--- config.mk ---
export PLATFORM = asap7
export DESIGN_NAME = quant_sched
export DESIGN_NICKNAME = d
export VERILOG_FILES = /design/src/rtl/quant_pkg.sv /design/src/rtl/quant_bank_tracker.sv /design/src/rtl/quant_sched.sv
export SDC_FILE = /design/constraint.sdc
export NUM_CORES = 1
export LEC_CHECK = 0
export ABC_CLOCK_PERIOD_IN_PS = 420
export BUFFER_PORTS_ARGS = -buffer_cell BUFx2_ASAP7_75t_R
export CAP_MARGIN = 30
export CORE_MARGIN = 1
export CORE_UTILIZATION = 37
export CORNER = TC
export DETAILED_ROUTE_END_ITERATION = 12
export GPL_ROUTABILITY_DRIVEN = 0
export SLEW_MARGIN = 20
export SYNTH_ARGS = -nofsm -noshare
export SYNTH_HDL_FRONTEND = slang
export SYNTH_SLANG_ARGS = --single-unit
--- constraint.sdc ---
# times in ps, capacitances in fF
create_clock -name i_clk -period 420 [get_ports i_clk]
set_input_delay 84 -clock i_clk [delete_from_list [all_inputs] [get_ports i_clk]]
set_output_delay 84 -clock i_clk [all_outputs]
set_load 2 [all_outputs]
--- src/rtl/quant_pkg.sv ---
// Shared definitions for the INT18-to-INT4 quantization scheduler: FSM encoding,
// default geometry and lane widths, plus a bank select helper.
package quant_pkg;

    typedef enum logic [1:0] {
        ST_IDLE      = 2'd0,
        ST_FILL      = 2'd1,
        ST_WAIT_BANK = 2'd2,
        ST_QUANT     = 2'd3
    } qs_state_t;

    localparam int VEC_DEPTH_DEF  = 64;
    localparam int ADDR_W_DEF     = 6;
    localparam int SF_TIMEOUT_DEF = 66;

    localparam int INT18_W = 18;
    localparam int INT4_W  = 4;
    localparam int LANES   = 16;

    // One-hot mask of a bank within the two-entry full-flag vector.
    function automatic logic [1:0] bank_onehot(input logic bank);
        return bank ? 2'b10 : 2'b01;
    endfunction

endpackage

--- src/rtl/quant_bank_tracker.sv ---
// Ping-pong bank bookkeeping: two "block complete" flags, the bank the quantizer
// writes next and the bank offered to the consumer.
module quant_bank_tracker
    import quant_pkg::*;
(
    input  logic       clk,
    input  logic       rst_n,
    input  logic       set_full,
    input  logic       rel_req,
    output logic [1:0] bank_full,
    output logic       wr_bank,
    output logic       rd_bank,
    output logic       rd_valid
);

    logic [1:0] full_r;
    logic [1:0] full_nxt_s;
    logic       wr_r;
    logic       rd_r;
    logic       rel_ok_s;

    // Next flag value; a set and a clear always target different banks.
    always_comb begin
        full_nxt_s = full_r;
        rel_ok_s   = rel_req && full_r[rd_r];
        if (set_full) begin
            full_nxt_s = full_nxt_s | bank_onehot(wr_r);
        end else begin
            full_nxt_s = full_nxt_s;
        end
        if (rel_ok_s) begin
            full_nxt_s = full_nxt_s & ~bank_onehot(rd_r);
        end else begin
            full_nxt_s = full_nxt_s;
        end
    end

    // Flag and pointer registers.
    always_ff @(posedge clk) begin
        if (!rst_n) begin
            full_r <= 2'b00;
            wr_r   <= 1'b0;
            rd_r   <= 1'b0;
        end else begin
            full_r <= full_nxt_s;
            if (set_full) begin
                wr_r <= ~wr_r;
            end
            if (rel_ok_s) begin
                rd_r <= ~rd_r;
            end
        end
    end

    assign bank_full = full_r;
    assign wr_bank   = wr_r;
    assign rd_bank   = rd_r;
    assign rd_valid  = full_r[rd_r];

endmodule

--- src/rtl/quant_sched.sv ---
// Scheduler that fills a vector buffer with one quantization block, launches the
// quantizer into a free INT4 bank and watches for completion or timeout.
module quant_sched
    import quant_pkg::*;
#(
    parameter int VEC_DEPTH  = VEC_DEPTH_DEF,
    parameter int ADDR_W     = ADDR_W_DEF,
    parameter int SF_TIMEOUT = SF_TIMEOUT_DEF
) (
    input  logic              i_clk,
    input  logic              i_rst_n,
    input  logic              i_in_valid,
    output logic              o_in_ready,
    output logic              o_vbuf_we,
    output logic [ADDR_W-1:0] o_vbuf_addr,
    output logic              o_q_data_valid,
    output logic              o_q_start,
    input  logic              i_sf_valid,
    output logic              o_wr_bank,
    output logic              o_sf_we,
    output logic [1:0]        o_bank_full,
    output logic              o_rd_bank,
    output logic              o_rd_valid,
    input  logic              i_rd_release,
    output logic              o_busy,
    output logic              o_err
);

    localparam int TMO_W = $clog2(SF_TIMEOUT + 1);

    qs_state_t         state_r;
    qs_state_t         state_nxt_s;
    logic [ADDR_W-1:0] beat_cnt_r;
    logic [TMO_W-1:0]  tmo_cnt_r;
    logic              q_start_r;
    logic              err_r;
    logic              busy_r;

    logic              in_ready_s;
    logic              accept_s;
    logic              sf_we_s;
    logic              last_beat_s;
    logic              tmo_hit_s;
    logic              wr_full_s;
    logic [1:0]        bank_full_s;
    logic              wr_bank_s;
    logic              rd_bank_s;
    logic              rd_valid_s;

    assign last_beat_s = (beat_cnt_r == ADDR_W'(VEC_DEPTH - 1));
    assign wr_full_s   = bank_full_s[wr_bank_s];
    assign tmo_hit_s   = (state_r == ST_QUANT) && !i_sf_valid &&
                         (tmo_cnt_r == TMO_W'(SF_TIMEOUT - 1));

    // State register.
    always_ff @(posedge i_clk) begin
        if (!i_rst_n) begin
            state_r <= ST_IDLE;
        end else begin
            state_r <= state_nxt_s;
        end
    end

    // Next-state decode.
    always_comb begin
        state_nxt_s = state_r;
        case (state_r)
            ST_IDLE, ST_FILL: begin
                if (accept_s && last_beat_s) begin
                    if (wr_full_s) begin
                        state_nxt_s = ST_WAIT_BANK;
                    end else begin
                        state_nxt_s = ST_QUANT;
                    end
                end else if (accept_s) begin
                    state_nxt_s = ST_FILL;
                end else begin
                    state_nxt_s = state_r;
                end
            end
            ST_WAIT_BANK: begin
                if (!wr_full_s) begin
                    state_nxt_s = ST_QUANT;
                end else begin
                    state_nxt_s = ST_WAIT_BANK;
                end
            end
            ST_QUANT: begin
                if (sf_we_s || tmo_hit_s) begin
                    state_nxt_s = ST_IDLE;
                end else begin
                    state_nxt_s = ST_QUANT;
                end
            end
            default: state_nxt_s = ST_IDLE;
        endcase
    end

    // Combinational handshake and strobe decode; the scale-factor strobe is
    // suppressed while reset is asserted so a reset cycle never commits a block.
    always_comb begin
        in_ready_s = 1'b0;
        case (state_r)
            ST_IDLE, ST_FILL: in_ready_s = 1'b1;
            default:          in_ready_s = 1'b0;
        endcase
        accept_s = i_in_valid && in_ready_s;
        sf_we_s  = i_rst_n && (state_r == ST_QUANT) && i_sf_valid;
    end

    // Beat and timeout counters plus registered status outputs.
    always_ff @(posedge i_clk) begin
        if (!i_rst_n) begin
            beat_cnt_r <= {ADDR_W{1'b0}};
            tmo_cnt_r  <= {TMO_W{1'b0}};
            q_start_r  <= 1'b0;
            err_r      <= 1'b0;
            busy_r     <= 1'b0;
        end else begin
            if (accept_s) begin
                beat_cnt_r <= last_beat_s ? {ADDR_W{1'b0}} : beat_cnt_r + ADDR_W'(1);
            end
            if (state_r == ST_QUANT) begin
                tmo_cnt_r <= tmo_cnt_r + TMO_W'(1);
            end else begin
                tmo_cnt_r <= {TMO_W{1'b0}};
            end
            q_start_r <= (state_nxt_s == ST_QUANT) && (state_r != ST_QUANT);
            if (tmo_hit_s) begin
                err_r <= 1'b1;
            end
            busy_r <= (state_nxt_s != ST_IDLE);
        end
    end

    quant_bank_tracker u_bank_tracker (
        .clk       (i_clk),
        .rst_n     (i_rst_n),
        .set_full  (sf_we_s),
        .rel_req   (i_rd_release),
        .bank_full (bank_full_s),
        .wr_bank   (wr_bank_s),
        .rd_bank   (rd_bank_s),
        .rd_valid  (rd_valid_s)
    );

    assign o_in_ready     = in_ready_s;
    assign o_vbuf_we      = accept_s;
    assign o_vbuf_addr    = beat_cnt_r;
    assign o_q_data_valid = accept_s;
    assign o_q_start      = q_start_r;
    assign o_sf_we        = sf_we_s;
    assign o_wr_bank      = wr_bank_s;
    assign o_bank_full    = bank_full_s;
    assign o_rd_bank      = rd_bank_s;
    assign o_rd_valid     = rd_valid_s;
    assign o_busy         = busy_r;
    assign o_err          = err_r;

endmodule

==> metrics, run 1 <==
outcome finished, final reports clean; CTS buffer count 3; YS warnings 1; cell type contributing the most total cell area after synthesis DFFHQNx1; Critical Path Start state_r[1]; M2 wire length between 90 and 100 um; DR vias/cell around 5.4; post-route ant nets 0; Fin Clk Skew 4.766 ps; worst rel slew slack 77.55%; nets 143; root buf cell BUFx2; mapped cell area about 15 um2; Initial Util about two fifths; grt ovf 0; Core Area between 30 and 40 um2; die span in y 8.283 um; number of fill cells in the layout 198; CP Launch Type register; die area approximately 70 um2; Worst EP arrival 239 ps; Reg2Reg Depth 4; CTS Buffer Depth 2; FF-to-FF setup slack 184 ps; Synth area leaders DFFHQNx1 44%, AND3x1 9.0%, NAND2x1 6.6%; Sink Count 22; Avg Cell Area, Syn 0.1259 um2; routed len/inst 1.204 um; post-synth net total about 120; M3 Routed Length 95 um; I/O pins 23; Area growth syn-to-layout 19.16%; largest net degree at the start of global routing 21; Resize count post-CTS 0; # port buffers 22; post-synth top area share 43.91%; Crit. End Element primary output; htree depth 1; Setup Fix Bufs, Post-CTS 0; Reg clk slew, reported paths 40 ps; share of layout cells above drive strength 1 35.04%; Total Power 99.41 uW; commonest non-fill, non-tap cells in the layout 25 x BUFx2, 22 x DFFHQNx1, 18 x INVx1; drt pass-1 iters 2; Clock Power Share 28.2%; post-route clock period utilization 76.89%; WS Path Type register to primary output; first-pass GRT wire length 366 um; gr usage total 4.198%; NetSw 24.58 uW; min-delay src i_rd_release; row count 22; Max VDD drop 1405 uV; power density of the placed cells approximately 5700 nW/um2; Seq/Total Area, Yosys around 44%; top sig layer M5; final hold vios 0; M4 WL ~13 um; Min Clock Period, post-route 323.0 ps; fin. max-slew vios 0; sw frac 24.72%; Vias 976; final setup vio count 0; Post-Syn Instances 116; chip width 8.283 um; antenna diode count 0; P_int 74.82 uW; Seq pwr share a little under two thirds; Non-Filler Instances 181; DRC violation count after routing 0; register bit total from synthesis 22; commonest non-fill, non-tap cell in the layout BUFx2; Hold EP u_bank_tracker.rd_bank; # hold bufs at CTS 0; reg-to-reg endpoint o_q_start; initial DRC count 11; Yosys cell types 22; drt total wl 218 um; CTS tree built; later-pin clock latency in the skew report 49 ps; vias in the first global route 934; RSZ-0062 raised after global routing no; Setup TNS Final 0 ps; Hold Crit Class primary input to register; actual transition at the worst max-transition pin approximately 72 ps; Final Core Density between 40% and 50%; fmax 3.096 GHz; Req. time, crit path 336 ps; smallest hold slack 64.32 ps; combinational fraction of design power 8.0%; reg2reg start state_r[1]; critical-path maximum fanout 7; Max Cap Viol 0; hold path cells 3; Cells after DPL 177; leakage 0.01574 uW; post-DP HPWL 168.1 um
[state kept, by name (all words and copies together), names as in the netlist]
name,flops
o_busy,1
o_err,1
o_q_start,1
o_vbuf_addr,6
state_r,2
tmo_cnt_r,7
u_bank_tracker.bank_full,2
u_bank_tracker.rd_bank,1
u_bank_tracker.wr_bank,1
[synth_stat cells]
library cell   n
NOR2x1         3
AOI21x1        1
OAI21x1        2
OR5x1          3
OA21x2         6
XNOR2x2        2
BUFx3          1
OR3x1          6
BUFx2          4
NAND2x1       11
XOR2x2         2
OAI22x1        1
OA211x2        1
OR2x2          5
AND3x1        15
DFFHQNx1      22
AO32x1         1
INVx1         18
OR4x1          1
OA31x2         1
AND2x2         5
AO21x1         5
[cell type report]
class	count	area, um2	share of cell area (%)
Clock buffer	3	0.2187	1.256
Clock inverter	1	0.07290	0.4188
Inverter	18	0.7873	4.523
Multi-Input combinational cell	71	7.028	40.37
Sequential cell	22	6.415	36.85
Tap cell	44	1.283	7.370
Timing Repair Buffer	22	1.604	9.213
[how the worst max path moves through the flow]
stage	endpoint	slack (ps)	depth (start not counted)
finish	o_sf_we	97	3
global route	o_sf_we	86	3
CTS	o_sf_we	95	3
detailed placement	o_sf_we	133	3
global placement	o_sf_we	136	3
floorplan	o_vbuf_we	166	3
[kinds of logic after synthesis]
group | share of synthesized area, %
xor gates and xnor gates | 4.391
buffers and inverters | 7.984
and+or+nand+nor | 30.04
DFF | 43.91
AOI/OAI and AO/OA | 13.67
[per-layer routing]
layer | up-vias | GRT usage, %
M1 | 421 | -
M2 | 491 | 9.490
M3 | 42 | 7.392
M4 | 22 | 1.280
M5 | 0 | 2.556
M6 | 0 | 0
M7 | - | 0
[worst max-delay path: stages (launching register included)]
cell,delay [ps]
DFFHQNx1,82
NOR2x1,38
AND3x1,42
BUFx2,28
[metrics by stage]
stage               cell area, um2  worst slack, ps
floorplan                    14.61            165.9
global placement             17.12            136.4
CTS                          17.41            94.90
detailed placement           17.12            133.2
finish                       17.41            97.04
global route                 17.41            86.14
[power by group through the flow]
stage	sequential (uW)	combinational (uW)	clock [uW]
after floorplan	66.2	6.02	0
after global placement	66.3	8.01	0
after detailed placement	66.3	8.02	0
after CTS	63.5	8.04	29.1
after global routing	63.5	8.40	30.6
final	63.5	7.94	28.0
(Power assumes the default switching activity.)
==> run 2, diff against run 1 <==
ABC_CLOCK_PERIOD_IN_PS = 274   (was 420)
clock period = 274 ps   (was 420 ps; I/O delays follow)
==> metrics, run 2 (synthesis gave the netlist of run 1 again) <==
Initial Util 39.60% (unchanged); Fin Clk Skew 4.485 ps (-0.2813 ps); commonest non-fill, non-tap cell in the layout BUFx2; commonest non-fill, non-tap cells in the layout 25 x BUFx2, 21 x DFFHQNx1, 18 x INVx1; initial DRC count 8 (-3); root buf cell BUFx2; Sink Count 22 (unchanged); antenna diode count 0 (unchanged); Hold Crit Class primary input to register; row count 22 (unchanged); fmax 3.777 GHz; post-DP HPWL 186.3 um (+11%); share of layout cells above drive strength 1 37.86% (+2.8 points); Max VDD drop 2105 uV (+50%); number of fill cells in the layout 207 (+4.5%); post-route ant nets 0 (unchanged); power density of the placed cells 8365 nW/um2 (+46%); grt ovf 0 (unchanged); first-pass GRT wire length 388 um (+6.0%); final hold vios 0 (unchanged); I/O pins 23 (unchanged); leakage 0.01648 uW (+4.7%); post-route clock period utilization 96.62%; Worst EP arrival 210 ps (-29 ps); WS Path Type register to primary output; Cells after DPL 180 (+1.7%); worst rel slew slack 81.51% (+4.0 points); Max Cap Viol 0 (unchanged); drt pass-1 iters 2 (unchanged); later-pin clock latency in the skew report 47 ps (-2 ps); Area growth syn-to-layout 21.26%; RSZ-0062 raised after global routing no; Non-Filler Instances 184 (+1.7%); # port buffers 22 (unchanged); drt total wl 230 um (+5.5%); actual transition at the worst max-transition pin 59.17 ps (-12.67 ps); Req. time, crit path 219 ps (-117 ps); CP Launch Type register; Core Area 36.89 um2 (unchanged); htree depth 1 (unchanged); CTS tree built; chip width 8.283 um (unchanged); max FFs per register 7 (unchanged); gr usage total 4.423% (+0.22 points); outcome finished, final reports clean; Total Power 148.2 uW (+49%); routed len/inst 1.250 um (+3.8%); pre-CTS setup slack 37.91 ps (-95.31 ps); vias in the first global route 957 (+2.5%); Largest Register tmo_cnt_r; fin. max-slew vios 0 (unchanged); largest net degree at the start of global routing 16 (-24%); Crit. End Element primary output; DR vias/cell 5.332 (-1.1%); critical-path maximum fanout 6 (-1); Reg clk slew, reported paths 34 ps (-6 ps); die area 68.61 um2 (unchanged); die span in y 8.283 um (unchanged); CTS buffer count 3 (unchanged); Vias 981 (+0.51%); Min Clock Period, post-route 264.7 ps; fin worst setup slack 9.255 ps (-87.79 ps); final setup vio count 0 (unchanged); nets 147 (+2.8%); FF-to-FF setup slack 47 ps (-137 ps); CTS Buffer Depth 2 (unchanged); DRC violation count after routing 0 (unchanged); Setup TNS Final 0 ps (unchanged)
run 2: cell types whose count changed in the layout (fill, tap and decap cells not counted):
cell / change
INVx3: -1
BUFx3: +4
DFFHQNx1: -1
AND3x2: +1
DFFHQNx2: +1
AND3x1: -1
run 2: final timing paths:
path | depth (start not counted) | start | endpoint
max | 3 | state_r[1] | o_q_data_valid
min | 2 | i_rst_n | tmo_cnt_r[1]
max reg2reg | 4 | state_r[1] | o_q_start
min reg2reg | 2 | o_err | o_err
run 2: area by class of cell:
class / count / area [um2] / area share (%)
multi-input combinational: 71 / 7.042 / 39.75
sequential: 22 / 6.430 / 36.30
timing repair buffer: 26 / 1.954 / 11.03
tap: 44 / 1.283 / 7.243
inverter: 18 / 0.7873 / 4.444
clock buffer: 3 / 0.2187 / 1.235
run 2: through the flow:
step | area [um2] | utilization (%) | hold WS, ps
6_report | 17.71 | 48.02 | 28.28
5_1_grt | 17.71 | 48.02 | 25.15
4_1_cts | 17.60 | 47.71 | 26.01
3_5_place_dp | 17.38 | 47.11 | 68.46
3_3_place_gp | 17.38 | 47.11 | 67.12
2_1_floorplan | 14.61 | - | 66.59
run 2: per-layer routing:
metal | vias up | routed length, um | global-route usage [%]
M1 | 428 | - | -
M2 | 501 | 97 | 10.08
M3 | 33 | 109 | 8.239
M4 | 19 | 11 | 1.158
M5 | 0 | 12 | 2.173
M6 | 0 | 0 | 0
M7 | - | 0 | 0
run 2: where the power goes:
part | switching, uW | internal (uW) | total, uW
Clock | 26.8 | 11.5 | 38.3
Combinational | 6.29 | 6.19 | 12.5
Sequential | 1.45 | 95.9 | 97.4
Total | 34.6 | 114 | 148
run 2: what timing repair did:
item / in CTS / in global routing
resized for setup: 0 / 2
endpoints found under the setup margin: 0 / 3
setup buffers: 0 / 1
hold buffers: 0 / 0
run 2: worst max-delay path, stage by stage, from the launching register on:
cell and delay (ps):
DFFHQNx2 79, NAND2x1 37, INVx1 21, BUFx2 27
==> run 3, diff against run 2 <==
BUFFER_PORTS_ARGS = -buffer_cell BUFx4_ASAP7_75t_R   (was -buffer_cell BUFx2_ASAP7_75t_R)
==> metrics, run 3 (synthesis gave the netlist of run 1 again) <==
# port buffers 22 (unchanged); Critical Path Start state_r[1]; final setup vio count 0 (unchanged); CTS Buffer Depth 2 (unchanged); Sink Count 22 (unchanged); Largest delay share family, worst path flip-flops; pre-CTS setup slack 39.51 ps (+1.605 ps); Largest Register tmo_cnt_r; Fin Clk Skew 4.446 ps (-0.03871 ps); Worst EP arrival 208 ps (-2 ps); critical-path maximum fanout 4 (-2); max FFs per register 7 (unchanged); grt ovf 0 (unchanged); commonest non-fill, non-tap cells in the layout 22 x BUFx4, 21 x DFFHQNx1, 18 x INVx1; fin. max-slew vios 0 (unchanged); gr usage total 4.529% (+0.11 points); outcome finished, final reports clean; vias in the first global route 969 (+1.3%); Min Clock Period, post-route 263.2 ps (-1.529 ps); Reg2Reg Depth 4 (unchanged); leakage 0.01869 uW (+13%); Max Cap Viol 0 (unchanged); htree depth 1 (unchanged); chip width 8.283 um (unchanged); initial DRC count 14 (+6); Reg clk slew, reported paths 37 ps (+3 ps); routed len/inst 1.259 um (+0.76%); worst setup path endpoint o_sf_we; Crit. End Element primary output; drt pass-1 iters 2 (unchanged); row count 22 (unchanged); post-DP HPWL 183.1 um (-1.7%); # hold bufs at CTS 0 (unchanged); Area growth syn-to-layout 27.55%; critical path buffer and inverter count 1 (-1); Vias 1007 (+2.7%); Hold Crit Class primary input to register; min-delay src i_rst_n; CP max stage cell DFFHQNx2; post-route clock period utilization 96.06% (-0.56 points); actual transition at the worst max-transition pin 58.63 ps (-0.5443 ps); worst rel slew slack 81.68% (+0.17 points); CP cell instances NOR2x1, AND3x4, BUFx4; antenna diode count 0 (unchanged); share of layout cells above drive strength 1 39.01% (+1.1 points); commonest non-fill, non-tap cell in the layout BUFx4; reg2reg start tmo_cnt_r[3]; first-pass GRT wire length 398 um (+2.6%); nets 147 (unchanged); RSZ-0062 raised after global routing no; final hold vios 0 (unchanged); Req. time, crit path 219 ps (about the same); drt total wl 233 um (+1.3%); max incr delay on CP 78 ps (about the same); fin worst setup slack 10.78 ps (+1.529 ps); DRC violation count after routing 0 (unchanged); I/O pins 23 (unchanged); CP Launch Type register; WS Path Type register to primary output; power density of the placed cells 8477 nW/um2 (+1.3%); FF-to-FF setup slack 53 ps (+6 ps); Core Area 36.89 um2 (unchanged); CTS tree built; Initial Util 39.60% (unchanged); largest net degree at the start of global routing 21 (+5); Max VDD drop 2266 uV (+7.6%); fmax 3.799 GHz (+0.58%); die area 68.61 um2 (unchanged); DR vias/cell 5.443 (+2.1%); CTS buffer count 3 (unchanged); root buf cell BUFx2; later-pin clock latency in the skew report 48 ps (about the same); Crit path depth 3 (unchanged); die span in y 8.283 um (unchanged); Setup TNS Final 0 ps (unchanged); post-route ant nets 0 (unchanged); reg-to-reg endpoint tmo_cnt_r[6]
-- run 3: worst register-to-register path: stages (launching register included) --
cell      delay, ps
DFFHQNx1         72
OR5x1            61
OR2x2            31
XOR2x2           33
AND2x2           19
-- run 3: report_power, final --
part / internal, uW / switching [uW] / total (uW)
registers: 95.9 / 1.47 / 97.3
logic: 7.58 / 6.44 / 14.0
clock network: 18.0 / 28.6 / 46.6
-- run 3: area by class of cell --
| type | count | area, um2 |
|---|---|---|
| timing repair buffer | 26 | 2.595 |
| sequential | 22 | 6.430 |
| fill | 210 | 18.25 |
| clock buffer | 4 | 0.3353 |
| multi-input combinational | 71 | 7.203 |
| tap | 44 | 1.283 |
| inverter | 18 | 0.7873 |
-- run 3: worst min-delay path by stage --
stage | endpoint | slack [ps] | cells after the start
6_report | tmo_cnt_r[0] | 41 | 2
5_1_grt | o_err | 40 | 2
4_1_cts | tmo_cnt_r[1] | 40 | 2
3_5_place_dp | o_err | 68 | 2
3_3_place_gp | o_err | 67 | 2
2_1_floorplan | o_vbuf_addr[4] | 67 | 2
-- run 3: repair_timing --
action | 4_1_cts | 5_1_grt
setup buffers | 2 | 0
pin swaps | 0 | 1
setup endpoints to repair | 3 | 3
resized for setup | 1 | 3
-- run 3: stage by stage --
stage                     hold slack (ps)  instances  cell area [um2]  util [%]  total power [uW]
after global routing                39.53        185            18.63     50.51             161.9
final                               41.30        185            18.63     50.51             158.0
after detailed placement            67.83        179            17.93     48.62             115.6
after floorplan                     66.59        116            14.61         -             110.7
after CTS                           39.63        185            18.46     50.04             158.6
after global placement              67.25        179            17.93     48.62             115.5
-- run 3: routing by layer --
metal | up-vias | wire, um | GRT usage [%]
M1 | 429 | - | -
M2 | 514 | 94 | 9.956
M3 | 45 | 109 | 8.380
M4 | 19 | 16 | 2.011
M5 | 0 | 12 | 1.853
M6 | 0 | 0 | 0
M7 | - | 0 | 0
